===== src/rtl/sweep_acq_ctrl.sv =====
// sweep_acq_ctrl
//
// Sequencer for the sweep-acquisition mode of the mode switcher. Each DAC
// code from StartDac to EndDac (inclusive, stepping by DacStep) is handled
// in the same order:
//   1. request a slow-control load and wait for the configuration to land;
//   2. emit a header word;
//   3. run an acquisition and forward a fixed number of ParallelData words;
//   4. pulse a force-reset, then settle.
// A trailer word closes the sweep and SweepAcqDone is then held.
//
// Ports
//   Clk, reset_n                      clock, asynchronous active-low reset
//   SweepStart                        level: high runs the sweep, low aborts/idles
//   StartDac/EndDac/DacStep           sweep range and increment (step 0 acts as 1)
//   MaxWordCount                      words forwarded per DAC point
//   SCConfigDone                      pulse: SC parameters are in the chip
//   ParallelData/_en                  acquisition stream from the switcher
//   SweepAcq10BitDac                  current DAC code
//   SweepAcqMicrorocSCParameterLoad   one-cycle SC load request
//   SweepAcqMicrorocAcqStartStop      acquisition enable
//   SweepAcqSingleDacDone             one-cycle force-reset at end of a point
//   SweepAcqData/_en                  word stream to the USB FIFO
//   SweepTestUsbStartStop             USB transfer enable for the whole sweep
//   SweepAcqDone                      sweep complete (level)
module sweep_acq_ctrl #(
  parameter int unsigned SETTLE_CYCLES = 16,
  parameter int unsigned SC_TIMEOUT    = 1000,
  parameter logic [5:0]  HEADER_TAG    = 6'b111100,
  parameter logic [15:0] TRAILER_WORD  = 16'hFF45
) (
  input  logic        Clk,
  input  logic        reset_n,
  input  logic        SweepStart,
  input  logic [9:0]  StartDac,
  input  logic [9:0]  EndDac,
  input  logic [9:0]  DacStep,
  input  logic [15:0] MaxWordCount,
  input  logic        SCConfigDone,
  input  logic [15:0] ParallelData,
  input  logic        ParallelData_en,
  output logic [9:0]  SweepAcq10BitDac,
  output logic        SweepAcqMicrorocSCParameterLoad,
  output logic        SweepAcqMicrorocAcqStartStop,
  output logic        SweepAcqSingleDacDone,
  output logic [15:0] SweepAcqData,
  output logic        SweepAcqData_en,
  output logic        SweepTestUsbStartStop,
  output logic        SweepAcqDone
);

  // One timer serves both the SC wait and the settle interval, so it is
  // sized for whichever of the two is longer.
  localparam int unsigned TIMER_MAX = (SC_TIMEOUT > SETTLE_CYCLES) ? SC_TIMEOUT : SETTLE_CYCLES;
  localparam int          TW        = $clog2(TIMER_MAX + 1);
  localparam logic [TW-1:0] SC_LAST     = TW'(SC_TIMEOUT - 1);
  localparam logic [TW-1:0] SETTLE_LAST = TW'(SETTLE_CYCLES - 1);

  typedef enum logic [3:0] {
    S_IDLE,
    S_LOAD_SC,
    S_WAIT_SC,
    S_HEADER,
    S_ACQ,
    S_DAC_DONE,
    S_SETTLE,
    S_NEXT,
    S_TRAILER,
    S_DONE
  } state_t;

  state_t        state_q;
  logic [9:0]    dac_q;
  logic [9:0]    endDac_q;
  logic [9:0]    step_q;
  logic [15:0]   maxWords_q;
  logic [15:0]   wordCount_q;
  logic [TW-1:0] timer_q;
  logic          scLoad_q;
  logic          acqRun_q;
  logic          dacDone_q;
  logic [15:0]   data_q;
  logic          dataEn_q;
  logic          usbRun_q;
  logic          sweepDone_q;

  logic [10:0]   nextSum_d;
  logic [16:0]   wordCountInc_d;
  logic          accept_d;

  // Next DAC code is computed one bit wider so a step past 1023 is seen
  // as leaving the range rather than wrapping back to a low code.
  always_comb begin
    nextSum_d      = {1'b0, dac_q} + {1'b0, step_q};
    wordCountInc_d = {1'b0, wordCount_q} + 17'd1;
    accept_d       = ParallelData_en && (wordCount_q < maxWords_q);
  end

  // Sequencer. Every output is a register written on the edge that enters
  // the state it belongs to, so outputs line up with the state they describe.
  // Pulse-type outputs default low each cycle.
  always_ff @(posedge Clk or negedge reset_n) begin
    if (!reset_n) begin
      state_q     <= S_IDLE;
      dac_q       <= '0;
      endDac_q    <= '0;
      step_q      <= '0;
      maxWords_q  <= '0;
      wordCount_q <= '0;
      timer_q     <= '0;
      scLoad_q    <= 1'b0;
      acqRun_q    <= 1'b0;
      dacDone_q   <= 1'b0;
      data_q      <= '0;
      dataEn_q    <= 1'b0;
      usbRun_q    <= 1'b0;
      sweepDone_q <= 1'b0;
    end else begin
      scLoad_q  <= 1'b0;
      dacDone_q <= 1'b0;
      dataEn_q  <= 1'b0;
      data_q    <= '0;

      if (!SweepStart && state_q != S_IDLE && state_q != S_DONE) begin
        // Abort: drop everything, including any word arriving this cycle.
        state_q     <= S_IDLE;
        dac_q       <= '0;
        wordCount_q <= '0;
        timer_q     <= '0;
        acqRun_q    <= 1'b0;
        usbRun_q    <= 1'b0;
        sweepDone_q <= 1'b0;
      end else begin
        case (state_q)
          S_IDLE: begin
            if (SweepStart) begin
              endDac_q    <= EndDac;
              step_q      <= (DacStep == 10'd0) ? 10'd1 : DacStep;
              maxWords_q  <= MaxWordCount;
              wordCount_q <= '0;
              timer_q     <= '0;
              usbRun_q    <= 1'b1;
              if (StartDac > EndDac) begin
                state_q  <= S_TRAILER;
                data_q   <= TRAILER_WORD;
                dataEn_q <= 1'b1;
              end else begin
                state_q  <= S_LOAD_SC;
                dac_q    <= StartDac;
                scLoad_q <= 1'b1;
              end
            end
          end

          S_LOAD_SC: begin
            timer_q <= '0;
            state_q <= S_WAIT_SC;
          end

          S_WAIT_SC: begin
            if (SCConfigDone || timer_q == SC_LAST) begin
              state_q  <= S_HEADER;
              timer_q  <= '0;
              data_q   <= {HEADER_TAG, dac_q};
              dataEn_q <= 1'b1;
            end else begin
              timer_q <= timer_q + TW'(1);
            end
          end

          S_HEADER: begin
            state_q     <= S_ACQ;
            acqRun_q    <= 1'b1;
            wordCount_q <= '0;
          end

          // Leave as soon as the last word is taken so no surplus word can
          // slip in; a zero word budget leaves after a single cycle.
          S_ACQ: begin
            if (wordCount_q == maxWords_q) begin
              state_q   <= S_DAC_DONE;
              acqRun_q  <= 1'b0;
              dacDone_q <= 1'b1;
            end else if (accept_d) begin
              data_q      <= ParallelData;
              dataEn_q    <= 1'b1;
              wordCount_q <= wordCountInc_d[15:0];
              if (wordCountInc_d == {1'b0, maxWords_q}) begin
                state_q   <= S_DAC_DONE;
                acqRun_q  <= 1'b0;
                dacDone_q <= 1'b1;
              end
            end
          end

          S_DAC_DONE: begin
            wordCount_q <= '0;
            timer_q     <= '0;
            state_q     <= S_SETTLE;
          end

          S_SETTLE: begin
            if (timer_q == SETTLE_LAST) begin
              timer_q <= '0;
              state_q <= S_NEXT;
            end else begin
              timer_q <= timer_q + TW'(1);
            end
          end

          S_NEXT: begin
            if (nextSum_d[10] || nextSum_d > {1'b0, endDac_q}) begin
              state_q  <= S_TRAILER;
              data_q   <= TRAILER_WORD;
              dataEn_q <= 1'b1;
            end else begin
              state_q  <= S_LOAD_SC;
              dac_q    <= nextSum_d[9:0];
              scLoad_q <= 1'b1;
            end
          end

          S_TRAILER: begin
            state_q     <= S_DONE;
            sweepDone_q <= 1'b1;
            usbRun_q    <= 1'b0;
          end

          S_DONE: begin
            if (!SweepStart) begin
              state_q     <= S_IDLE;
              sweepDone_q <= 1'b0;
              dac_q       <= '0;
            end
          end

          default: begin
            state_q <= S_IDLE;
          end
        endcase
      end
    end
  end

  assign SweepAcq10BitDac                = dac_q;
  assign SweepAcqMicrorocSCParameterLoad = scLoad_q;
  assign SweepAcqMicrorocAcqStartStop    = acqRun_q;
  assign SweepAcqSingleDacDone           = dacDone_q;
  assign SweepAcqData                    = data_q;
  assign SweepAcqData_en                 = dataEn_q;
  assign SweepTestUsbStartStop           = usbRun_q;
  assign SweepAcqDone                    = sweepDone_q;

endmodule


===== config.mk =====
export PLATFORM = asap7
export DESIGN_NAME = sweep_acq_ctrl
export DESIGN_NICKNAME = d
export VERILOG_FILES = /design/src/rtl/sweep_acq_ctrl.sv
export SDC_FILE = /design/constraint.sdc
export NUM_CORES = 1
export LEC_CHECK = 0
export ABC_AREA = 1
export BUFFER_PORTS_ARGS = -buffer_cell BUFx3_ASAP7_75t_R
export CELL_PAD_IN_SITES_DETAIL_PLACEMENT = 1
export CELL_PAD_IN_SITES_GLOBAL_PLACEMENT = 1
export CORE_MARGIN = 2
export CORE_UTILIZATION = 44
export CORNER = WC
export DETAILED_ROUTE_END_ITERATION = 10
export GPL_TIMING_DRIVEN = 0
export MAX_ROUTING_LAYER = M5
export PLACE_DENSITY = 0.81
export RECOVER_POWER = 25
export SYNTH_ARGS = -nofsm -noshare
export SYNTH_HDL_FRONTEND = slang
export SYNTH_SLANG_ARGS = --single-unit

===== constraint.sdc =====
# times in ps, capacitances in fF
create_clock -name Clk -period 862 [get_ports Clk]
set_clock_uncertainty 5 [all_clocks]
set_input_delay 86.2 -clock Clk [delete_from_list [all_inputs] [get_ports Clk]]
set_output_delay 86.2 -clock Clk [all_outputs]
set_load 5 [all_outputs]

# == After elaboration in Yosys (flattened, before gate mapping) ==
# Index checks and enable logic that the tools add are counted.
# W data, S select, Z words.
# word_totals
output_inout_bits,32
word_cells,135
input_bits,67
ff_bits,98
# classes
mux,65
addsub,3
n_bitwise,1
n_reduce_logical,25
order_cmp,3
eq_ne,24
# op_table
cell,n
$mux W16,11
$mux W10,10
$pmux W16 S4,1
$pmux W16 S3,1
$mux W4,10
$pmux W10 S4,1
$pmux W4 S10,1
$pmux W10 S3,1
$mux W1,24
$ne A3 B3 Y1 const B,8
$add A16 B1 Y17 const B,1
$eq A17 B16 Y1,1
$eq A16 B16 Y1,1
$eq A4 B3 Y1 const B,4
$lt A16 B16 Y1,1
$ne A4 B4 Y1 const B,3
$reduce_bool A4 Y1,3
$add A10 B10 Y11,1
$gt A11 B10 Y1,1
$add A10 B1 Y10 const B,1
$eq A10 B10 Y1 const B,1
$eq A10 B4 Y1 const B,1
$gt A10 B10 Y1,1
$logic_not A10 Y1,1
other kinds (18),32

# == Logic depth before layout (Yosys ltp) ==
# Gate-level depths: netlist of the first run.
# depth
word_depth,7
ltp_mapped,18
mapped_depth_nobuf,16

# == Worst setup path before layout of the first run ==
# OpenSTA, ideal clock, no wires.
# synth_path
path_type,register -> register
startpoint,"register dac_q[1], in the netlist SweepAcq10BitDac[1]"
endpoint,"register dac_q[0], in the netlist SweepAcq10BitDac[0]"
setup_ps,35.0
arrival_ps,684.4
period_less_slack_ps,724.4
required_ps,822.0
stages_incl_launch_ff,18
setup_slack_ps,137.6
n_path_buf,2
path_cell_list,DFFASRHQNx1 BUFx3 INVx2 FAx1 INVx1 AOI211x1 OAI21x1 NAND2x1 OAI21x1 NOR2x1 NAND3x1 NOR2x1 NAND2x2 NAND3x2 OAI21x1 BUFx12f NAND2x2 NAND2x2
# synth_between
elab_chain_cells,5
# synth_lines
item,line,text
from (decl),73,logic [9:0] dac_q;
from (signal assigned),149,dac_q <= StartDac;
from (signal assigned),218,dac_q <= nextSum_d[9:0];
$add A10 B10 Y11 (*),94,"nextSum_d = {1'b0, dac_q} + {1'b0, step_q};"
$gt A11 B10 Y1,212,"if (nextSum_d[10] || nextSum_d > {1'b0, endDac_q}) begin"
$logic_or A1 B1 Y1 (*),212,
$ne A3 B3 Y1 (no source line) (*),--,
$reduce_and A5 Y1 (no source line) (*),--,
# Mark *: on every way between the ends. The rest lies on a longest branch, timed or not.
# A chain may end at the register's enable or synchronous reset.

# == Worst setup path after layout of the first run ==
# layout_path
startpoint,register step_q[1]
endpoint,"register dac_q[1], in the netlist SweepAcq10BitDac[1]"
# layout_between
elab_chain_cells,5
elab_cells_between_ends,8
cone_classes,1 x add/sub; 1 x order compare; 1 x eq/ne; 3 x mux; 2 x reduce/logical
# layout_lines
item,line,text
from (decl),75,logic [9:0] step_q;
from (signal assigned),138,step_q <= (DacStep == 10'd0) ? 10'd1 : DacStep;
$add A10 B10 Y11 (*),94,
$gt A11 B10 Y1,212,
$logic_or A1 B1 Y1,212,
$ne A3 B3 Y1 (no source line),--,
$reduce_and A5 Y1 (no source line),--,
# Mark *: on every way between the ends. The rest lies on a longest branch, timed or not. The select of a mux whose other input is x is not followed.

==> metrics.csv, run 1 <==
stage,metric,value,unit
place,placedCellCount,1225,
clocking,cts_sinks,98,
die,core_area,257,µm²
sta,fin_tns_setup,0,ps
sta,fmax,1270,MHz
sta,worst_slew_margin_rel,-1.63,%
synthesis,synth-seq-cells,98,
clocking,clock_tree.buffer_depth,2,
min_path,worst_hold_path_type,input pin to flop,
grt,first_global_vias,8287,
final_layout,layoutNonFillerInstCount,1283,
synthesis,postSynthAreaPerCell,0.128,µm²
routing,detail_route.drc_violations,0,
sta,drv_slew,27,
sta,finalHoldWorstSlack,3.65,ps
final_layout,layout-area-overhead-vs-synth,18.6,%
routing,vias_per_cell,6.67,
power,total_leakage_power,1390,nW
clocking,tritoncts.num_buffers,9,
clocking,cts_hold_buffers,17,
clocking,htree_levels,3,
sta,min_cycle_time_layout,787,ps
routing,routed_wl,2820,µm
synthesis,yosys_most_used_dff,DFFASRHQNx1_ASAP7_75t_R,
place,dp_hpwl,2290,µm
setup_path,critical_path_peak_fanout,10,
clocking,clk_pin_slew,52,ps
flow_run,maxCapViolCount,0,
routing,route.vias.total,8556,
synthesis,post_synthesis_instance_total,910,
final_layout,number_of_diodes,0,
grt,globalRouteOverflowTotal,0,
synthesis,yosys_warnings,1,
die,initial_standard_cell_utilization_of_the_core,45.1,%
synthesis,netlist_area,116,µm²
die,die_y,20.2,µm
place,port-buffer-count,98,
clocking,tritoncts,done,
routing,wl_per_cell,2.20,µm
sta,tightest_slew,325,ps
routing,drt_iter0_markers,204,
sta,fin_crit_sh,91.3,%
setup_path,required_time_reported_for_the_critical_path_endpoint,929,ps
routing,detail_route.first_pass.iterations,4,
synthesis,ys_types,43,
power,vdd.ir_drop.worst,1.86,mV
power,power.total,0.846,mW
run_status,violations_in_the_final_reports,max-slew violations,
final_layout,commonest_non_fill_non_tap_cells_in_the_layout,"INVx1_ASAP7_75t_R (134), BUFx3_ASAP7_75t_R (100), DFFASRHQNx1_ASAP7_75t_R (98), TIEHIx1_ASAP7_75t_R (98), NOR2x1_ASAP7_75t_R (98)",
sta,grt_setup_unrepaired,no,
setup_path,critical_path_arrival,854,ps
die,top_level_ports,99,
power,p_per_area,6140,nW/µm²
grt,groute.usage.overall,10.8,%
final_layout,num-nets-final,1228,
final_layout,fraction_of_final_layout_cells_with_drive_strength_greater_than_1,32.9,%
grt,wire_length_of_the_first_global_routing_pass,4370,µm
run_status,outcome,"finished, violations left",
place,gp_congestion,0.634,
setup_path,critPathLaunchType,flop,
clocking,worstSkewPairLatency,102,ps
sta,setup_viol,0,
clocking,cts-resized-gates,0,
clocking,clk_root_buffer_cell,BUFx4_ASAP7_75t_R,
die,dieWidth,20.2,µm
routing,postRouteAntennaNets,0,
clocking,post_cts.repair.setup_buffers,0,
die,placement_rows,59,
final_layout,nFillCells,1906,
final_layout,most_common_cell_after_layout_fill_and_taps_aside,INVx1_ASAP7_75t_R,
die,floorplan.die_area,410,µm²
setup_path,critPathKind,flop to flop,
setup_path,timing.critical_path.to_type,flop,
synthesis,postSynth.asyncResetShare,100,%
grt,pin_count_of_the_biggest_net_entering_global_routing,46,
synthesis,synth_seq_area_share,32.0,%
sta,timing.final.hold_violations,0,
[area by class of cell]
type                    instances  area (µm²)  share of cell area [%]
multi-input cells             621        68.5                    49.7
clock inverters                 6        1.08                   0.783
flip-flops and latches         98        37.1                    27.0
well taps                     118        3.44                    2.50
inverters                     150        6.82                    4.95
repair buffers                142        11.8                    8.54
tie cells                      98        4.29                    3.11
plain buffers                  40        3.62                    2.63
clock buffers                  10        1.09                   0.794
[worst paths after layout]
| path | start | to | slack (ps) | cells after the start |
|---|---|---|---|---|
| max | step_q[1] | SweepAcq10BitDac[1] | 75 | 17 |
| min reg2reg | SweepAcqMicrorocAcqStartStop | SweepAcqMicrorocAcqStartStop | 79 | 1 |
| min | ParallelData[2] | SweepAcqData[2] | 4 | 3 |
| max in group asynchronous | reset_n | step_q[0] | 607 | 4 |
| min in group asynchronous | reset_n | maxWords_q[2] | 22 | 3 |
| max reg2reg | step_q[1] | SweepAcq10BitDac[1] | 75 | 17 |
[sequential cells by signal (all words and copies together), names as in the netlist]
name and count:
SweepAcqDone 1, state_q 4, timer_q 10, step_q 10
SweepAcqData 16, SweepAcqData_en 1, SweepAcqMicrorocAcqStartStop 1, maxWords_q 16
wordCount_q 16, endDac_q 10, SweepTestUsbStartStop 1, SweepAcq10BitDac 10
SweepAcqSingleDacDone 1, SweepAcqMicrorocSCParameterLoad 1
[where the power goes]
group | internal (mW) | leakage, nW | switching (mW)
clock | 0.0223 | 30.4 | 0.0421
combinational | 0.240 | 1160 | 0.370
sequential | 0.135 | 204 | 0.0363
[logic make-up (layout without fill, tap and decap cells)]
| logic type | count (synthesis) | after routing | synth area share [%] |
|---|---|---|---|
| and+or+nand+nor | 329 | 329 | 28.4 |
| AOI/OAI and AO/OA | 239 | 239 | 23.4 |
| buffers and inverters | 190 | 348 | 8.99 |
| DFF | 98 | 98 | 32.0 |
| xor gates and xnor gates | 44 | 44 | 6.12 |
| adders and majority gates | 9 | 9 | 1.08 |
| other | 1 | 98 | 0.0377 |
[metrics by stage]
| stage | instance area [µm²] | util [%] | worst slack [ps] |
|---|---|---|---|
| final | 138 | 53.6 | 74.8 |
| after global routing | 138 | 53.6 | 30.3 |
| after global placement | 132 | 51.5 | 88.4 |
| after detailed placement | 133 | 51.8 | 80.9 |
| after CTS | 137 | 53.1 | 68.9 |
| after floorplan | 120 | - | 138 |
[cells in the mapped netlist, types with 9 or more instances]
cell type                instances  area, µm²
OA21x2_ASAP7_75t_R              20       2.04
AOI21x1_ASAP7_75t_R             54       6.30
NAND2x2_ASAP7_75t_R             37       5.39
XNOR2x2_ASAP7_75t_R             19       3.05
XOR2x2_ASAP7_75t_R              22       3.53
NAND3x1_ASAP7_75t_R              9       1.44
NAND2x1_ASAP7_75t_R             78       6.82
AO32x1_ASAP7_75t_R              21       2.45
OAI21x1_ASAP7_75t_R             60       7.00
BUFx2_ASAP7_75t_R               30       2.19
AND2x2_ASAP7_75t_R              41       3.59
INVx1_ASAP7_75t_R              134       5.86
INVx2_ASAP7_75t_R               15      0.875
OR3x1_ASAP7_75t_R                9      0.787
AO21x1_ASAP7_75t_R              54       4.72
NOR2x1_ASAP7_75t_R              98       8.57
DFFASRHQNx1_ASAP7_75t_R         98       37.1
AND3x1_ASAP7_75t_R              28       2.45
[worst max-delay path, cell delays in order, from the launching register on]
cell and delay (ps):
DFFASRHQNx1_ASAP7_75t_R 97, BUFx3_ASAP7_75t_R 47, INVx1_ASAP7_75t_R 28, FAx1_ASAP7_75t_R 67, INVx1_ASAP7_75t_R 60, AOI211x1_ASAP7_75t_R 56
OAI21x1_ASAP7_75t_R 46, NAND2x1_ASAP7_75t_R 24, OAI21x1_ASAP7_75t_R 30, NOR2x1_ASAP7_75t_R 35, NAND3x1_ASAP7_75t_R 29, NOR2x1_ASAP7_75t_R 32
NAND2x2_ASAP7_75t_R 32, NAND3x2_ASAP7_75t_R 43, OAI21x1_ASAP7_75t_R 41, BUFx12f_ASAP7_75t_R 45, NAND2x2_ASAP7_75t_R 19, NAND2x2_ASAP7_75t_R 17
[metal layers]
metal | wire length (µm) | track usage [%] | vias up
M1 | - | - | 3334
M2 | 989 | 17.6 | 4736
M3 | 1470 | 17.8 | 393
M4 | 229 | 2.00 | 93
M5 | 126 | 2.71 | 0
M6 | 0 | - | 0
M7 | 0 | - | -
(Power assumes the default switching activity.)
==> inputs of run 2 (changes only) <==
MAX_ROUTING_LAYER = unset   (was M5)
==> run 2 against run 1 <==
Compared with the run above:
- the flow still finishes with violations (max-slew violations)
- count of clock-buffer cells in the layout unchanged
- via count up 0.95%
- flip-flop and latch count unchanged
- sequential power about the same
- utilization about the same
- global-route usage down 2.5 points
- fmax down 0.50%
==> metrics.csv, run 2 (synthesized netlist as in run 1, its figures left out) <==
stage,metric,value,unit
setup_path,timing.critical_path.to_type,flop,
routing,postRouteAntennaNets,0,
die,placement_rows,59,
sta,worst_slew_margin_rel,-1.75,%
clocking,cts-resized-gates,0,
power,total_leakage_power,1390,nW
sta,tightest_slew,326,ps
routing,route.vias.total,8637,
final_layout,final_core_util,53.6,%
place,dp_worst_setup_slack,81.0,ps
setup_path,critPathKind,flop to flop,
clocking,clock_tree.buffer_depth,2,
min_path,worst_hold_path_type,input pin to flop,
setup_path,critical_path_arrival,858,ps
routing,vias_per_cell,6.73,
routing,wl_per_cell,2.20,µm
sta,fmax,1260,MHz
final_layout,nFillCells,1907,
setup_path,critPathLaunchType,flop,
clocking,htree_levels,3,
run_status,outcome,"finished, violations left",
place,port-buffer-count,98,
sta,timing.final.hold_violations,0,
sta,finalHoldWorstSlack,4.34,ps
clocking,tritoncts,done,
grt,globalRouteOverflowTotal,0,
die,die_y,20.2,µm
sta,fin_tns_setup,0,ps
power,power.total,0.846,mW
grt,wire_length_of_the_first_global_routing_pass,4380,µm
place,dp_hpwl,2290,µm
sta,postLayoutSetupSlackWorst,70.9,ps
setup_path,cpPeakStageDelay,97,ps
power,vdd.ir_drop.worst,1.86,mV
power,p_per_area,6140,nW/µm²
routing,drt_iter0_markers,198,
clocking,clk_pin_slew,51,ps
sta,drv_slew,19,
sta,fin_crit_sh,91.8,%
grt,groute.usage.overall,8.30,%
setup_path,worstPathCellList,BUFx3 > INVx1 > FAx1 > INVx1 > AOI211x1 > OAI21x1 > NAND2x1 > OAI21x1 > NOR2x1 > NAND3x1 > NOR2x1 > NAND2x2 > NAND3x2 > OAI21x1 > BUFx12f > NAND2x2 > NAND2x2,
final_layout,area_occupied_by_multi_input_gates,68.5,µm²
final_layout,layout-area-overhead-vs-synth,18.7,%
die,core_area,257,µm²
run_status,violations_in_the_final_reports,max-slew violations,
sta,grt_setup_unrepaired,no,
final_layout,number_of_diodes,0,
final_layout,fraction_of_final_layout_cells_with_drive_strength_greater_than_1,32.9,%
setup_path,slack_of_the_worst_reg_to_reg_path,71,ps
routing,detail_route.drc_violations,0,
flow_run,maxCapViolCount,0,
setup_path,critical_path_peak_fanout,10,
grt,pin_count_of_the_biggest_net_entering_global_routing,46,
clocking,cts_sinks,98,
sta,setup_viol,0,
final_layout,most_common_cell_after_layout_fill_and_taps_aside,INVx1_ASAP7_75t_R,
routing,routed_wl,2830,µm
setup_path,required_time_reported_for_the_critical_path_endpoint,929,ps
setup_path,slowest_cell_on_the_critical_path,DFFASRHQNx1_ASAP7_75t_R,
routing,detail_route.first_pass.iterations,3,
sta,min_cycle_time_layout,791,ps
clocking,tritoncts.num_buffers,9,
die,floorplan.die_area,410,µm²
clocking,clk_root_buffer_cell,BUFx4_ASAP7_75t_R,
die,initial_standard_cell_utilization_of_the_core,45.1,%
clocking,worstSkewPairLatency,103,ps
die,top_level_ports,99,
grt,first_global_vias,8279,
die,dieWidth,20.2,µm
final_layout,layout.area.seq,37.1,µm²
final_layout,commonest_non_fill_non_tap_cells_in_the_layout,"INVx1_ASAP7_75t_R (134), BUFx3_ASAP7_75t_R (100), DFFASRHQNx1_ASAP7_75t_R (98), TIEHIx1_ASAP7_75t_R (98), NOR2x1_ASAP7_75t_R (98)",
final_layout,num-nets-final,1229,
place,gp_congestion,0.569,
[run 2: path summary, 6_finish.rpt]
| check | end | cells past startpoint | startpoint |
|---|---|---|---|
| worst max-delay path | SweepAcq10BitDac[1] | 17 | step_q[1] |
| worst max register to register | SweepAcq10BitDac[1] | 17 | step_q[1] |
| min in group asynchronous | maxWords_q[2] | 3 | reset_n |
| worst min register to register | SweepAcqMicrorocAcqStartStop | 1 | SweepAcqMicrorocAcqStartStop |
| worst min-delay path | SweepAcqData[2] | 3 | ParallelData[2] |
| max in group asynchronous | SweepAcq10BitDac[1] | 4 | reset_n |
[run 2: layer usage]
metal	routed length [µm]	vias to the layer above	track usage, %
M1	-	3335	-
M2	1010	4819	17.8
M3	1470	385	17.8
M4	213	95	1.90
M5	131	3	2.71
M6	1	0	0
M7	0	-	0
[run 2: power breakdown]
group | internal (mW) | switching (mW)
clock network | 0.0222 | 0.0417
registers | 0.135 | 0.0363
logic | 0.240 | 0.370
[run 2: timing repair]
item                                   in CTS  in global routing
hold buffers                               17                 26
endpoints found under the hold margin      33                 26
setup buffers                               0                  0
[run 2: metrics by stage]
| step | instances | area [µm²] |
|---|---|---|
| after floorplan | 1007 | 120 |
| after global placement | 1223 | 132 |
| after detailed placement | 1225 | 133 |
| after CTS | 1258 | 137 |
| after global routing | 1284 | 138 |
| final | 1284 | 138 |
[run 2: cell type report]
type / count / area share (%)
buffer: 40 / 2.62
clock buffer: 10 / 0.793
clock inverter: 6 / 0.783
inverter: 150 / 4.95
multi-input combinational: 621 / 49.7
sequential: 98 / 27.0
timing repair buffer: 143 / 8.59
tap: 118 / 2.50
tie: 98 / 3.11
[run 2: worst max-delay path, delay by kind of cell (launching register included)]
family	cells	cell delay, ps
flip-flops	1	97
AND/OR/NAND/NOR	8	232
AO/OA/AOI/OAI	4	172
adder cells (fa/ha/maj)	1	67
buffers and inverters	4	181
==> inputs of run 3 (changes only) <==
GPL_TIMING_DRIVEN = unset   (was 0)
==> run 3 against run 2 <==
Compared with the run above:
- first-iteration DRC count fell by 19%
- via count fell by 3.5%
- cell count fell by 3.1%
- sequential share of layout area rose by 0.74 points
- fmax fell by 0.97%
- sequential power rose by 6%
- clock power fell by 7.8%
- combinational power fell by 5.9%
- the flow still finishes with violations (max-slew violations)
- wire length fell by 4.8%
- count of clock-buffer cells in the layout fell by 1
- worst hold slack improved by 2.1 ps
- setup slack got worse by 7.7 ps
==> metrics.csv, run 3 (synthesized netlist as in run 1, its figures left out) <==
stage,metric,value,unit
setup_path,critical_path_buffers_and_inverters,2,
sta,min_cycle_time_layout,799,ps
die,initial_standard_cell_utilization_of_the_core,45.1,%
place,dp_hpwl,2180,µm
routing,detail_route.drc_violations,0,
setup_path,critPathLaunchType,flop,
die,dieWidth,20.2,µm
routing,vias_per_cell,6.70,
grt,globalRouteOverflowTotal,0,
sta,fin_crit_sh,92.7,%
grt,wire_length_of_the_first_global_routing_pass,4180,µm
setup_path,required_time_reported_for_the_critical_path_endpoint,930,ps
final_layout,layout.cell_area.non_filler,134,µm²
final_layout,final_core_util,52.2,%
sta,setup_viol,0,
clocking,post_cts.repair.setup_buffers,0,
clocking,htree_levels,3,
sta,fmax,1250,MHz
sta,worst_slew_margin_rel,-19.3,%
setup_path,critPathKind,flop to flop,
die,core_area,257,µm²
flow_run,maxCapViolCount,0,
grt,pin_count_of_the_biggest_net_entering_global_routing,73,
final_layout,area_occupied_by_multi_input_gates,68.5,µm²
routing,wl_m4,196,µm
place,placedCellCount,1190,
final_layout,layout-area-overhead-vs-synth,15.5,%
final_layout,nFillCells,1872,
die,top_level_ports,99,
final_layout,most_common_cell_after_layout_fill_and_taps_aside,INVx1_ASAP7_75t_R,
setup_path,worstPathCellList,NOR2x2 > FAx1 > INVx1 > AOI211x1 > OAI21x1 > NAND2x1 > OAI21x1 > NOR2x1 > NAND3x1 > NOR2x1 > NAND2x2 > NAND3x2 > OAI21x1 > BUFx3 > NAND2x2 > NAND2x2,
final_layout,commonest_non_fill_non_tap_cells_in_the_layout,"INVx1_ASAP7_75t_R (134), BUFx3_ASAP7_75t_R (99), DFFASRHQNx1_ASAP7_75t_R (98), TIEHIx1_ASAP7_75t_R (98), NOR2x1_ASAP7_75t_R (98)",
clocking,clk_pin_slew,50,ps
final_layout,number_of_diodes,0,
routing,detail_route.first_pass.iterations,3,
power,switching_share,53.7,%
clocking,tritoncts.num_buffers,9,
routing,postRouteAntennaNets,0,
final_layout,layoutNonFillerInstCount,1244,
grt,first_global_vias,8008,
die,floorplan.die_area,410,µm²
clocking,tritoncts,done,
routing,routed-wl-m3,1390,µm
final_layout,num-nets-final,1190,
sta,grt_setup_unrepaired,no,
setup_path,critPathTopFamily,simple AND/OR/NAND/NOR gates,
clocking,cts_sinks,98,
final_layout,layout.area.seq,37.1,µm²
power,vdd.ir_drop.worst,1.85,mV
power,combinationalPowerShare,70.5,%
die,placement_rows,59,
place,post_dp_cell_area,129,µm²
place,port-buffer-count,98,
sta,timing.final.hold_violations,0,
routing,routed_wl,2690,µm
power,clockPowerShare,7.2,%
die,die_y,20.2,µm
clocking,clock_tree.buffer_depth,2,
setup_path,critical_path_peak_fanout,10,
setup_path,critical_path_arrival,867,ps
routing,route.vias.total,8338,
setup_path,cpPeakStageDelay,136,ps
routing,drt_iter0_markers,160,
run_status,violations_in_the_final_reports,max-slew violations,
power,p_per_area,6090,nW/µm²
grt,groute.usage.overall,7.86,%
sta,fin_tns_setup,0,ps
setup_path,timing.critical_path.to_type,flop,
clocking,clk_root_buffer_cell,BUFx4_ASAP7_75t_R,
clocking,worstSkewPairLatency,100,ps
power,register_share_of_total_power,22.3,%
setup_path,slowest_cell_on_the_critical_path,DFFASRHQNx1_ASAP7_75t_R,
sta,tightest_slew,382,ps
run_status,outcome,"finished, violations left",
power,power.switching,0.439,mW
min_path,worst_hold_path_type,input pin to flop,
place,gp_congestion,0.587,
final_layout,fraction_of_final_layout_cells_with_drive_strength_greater_than_1,30.6,%
routing,wl_m2,974,µm
power,total_leakage_power,1320,nW
power,p_int,0.376,mW
routing,wl_per_cell,2.16,µm
sta,drv_slew,101,
==> run 3: final timing paths <==
check                                             start                           end  slack, ps  cells after the start
max                                 SweepAcq10BitDac[0]           SweepAcq10BitDac[1]         63                     16
max reg2reg                         SweepAcq10BitDac[0]           SweepAcq10BitDac[1]         63                     16
min                                     ParallelData[2]               SweepAcqData[2]          6                      3
min in group asynchronous                       reset_n                 maxWords_q[3]         54                      1
min reg2reg                SweepAcqMicrorocAcqStartStop  SweepAcqMicrorocAcqStartStop         80                      1
max in group asynchronous                       reset_n  SweepAcqMicrorocAcqStartStop        509                      2
==> run 3: layer usage <==
layer / global-route usage [%] / vias to the layer above / part of all wire [%]
M1: - / 3260 / -
M2: 16.9 / 4635 / 36
M3: 17.0 / 355 / 52
M4: 1.75 / 88 / 7.3
M5: 2.39 / 0 / 4.8
M6: 0 / 0 / 0
M7: 0 / - / 0
==> run 3: power groups by stage <==
| stage | combinational (mW) | clock (mW) | sequential [mW] |
|---|---|---|---|
| after detailed placement | 0.574 | 0 | 0.185 |
| after global placement | 0.568 | 0 | 0.184 |
| final | 0.575 | 0.0589 | 0.182 |
| after floorplan | 0.524 | 0 | 0.169 |
| after CTS | 0.576 | 0.0602 | 0.183 |
| after global routing | 0.607 | 0.0631 | 0.185 |
==> run 3: repair_timing <==
| item | 4_1_cts | 5_1_grt |
|---|---|---|
| hold buffers | 17 | 22 |
| resized for setup | 0 | 0 |
| hold endpoints to repair | 17 | 22 |
| endpoints found under the setup margin | 0 | 0 |
==> run 3: worst register-to-register path, stage by stage, from the launching register on <==
cell and delay (ps):
DFFASRHQNx1_ASAP7_75t_R 136, NOR2x2_ASAP7_75t_R 33, FAx1_ASAP7_75t_R 65, INVx1_ASAP7_75t_R 56, AOI211x1_ASAP7_75t_R 52, OAI21x1_ASAP7_75t_R 45, NAND2x1_ASAP7_75t_R 24, OAI21x1_ASAP7_75t_R 30
NOR2x1_ASAP7_75t_R 36, NAND3x1_ASAP7_75t_R 27, NOR2x1_ASAP7_75t_R 29, NAND2x2_ASAP7_75t_R 31, NAND3x2_ASAP7_75t_R 42, OAI21x1_ASAP7_75t_R 29, BUFx3_ASAP7_75t_R 79, NAND2x2_ASAP7_75t_R 32
NAND2x2_ASAP7_75t_R 22
==> run 3: final cells by class <==
cell class	instances	share of cell area, %
clock buffer	9	0.685
clock inverter	6	0.772
inverter	150	5.09
multi-input combinational	621	51.0
sequential	98	27.7
tap	118	2.56
tie	98	3.20
timing repair buffer	144	8.96
==> run 3: stage by stage <==
stage | hold slack [ps] | setup slack (ps) | total power, mW
global route | 0.0665 | 28.1 | 0.855
detailed placement | 82.5 | 70.4 | 0.759
global placement | 83.2 | 85.4 | 0.752
CTS | 0.0713 | 60.0 | 0.819
floorplan | 53.0 | 138 | 0.692
finish | 6.39 | 63.1 | 0.816
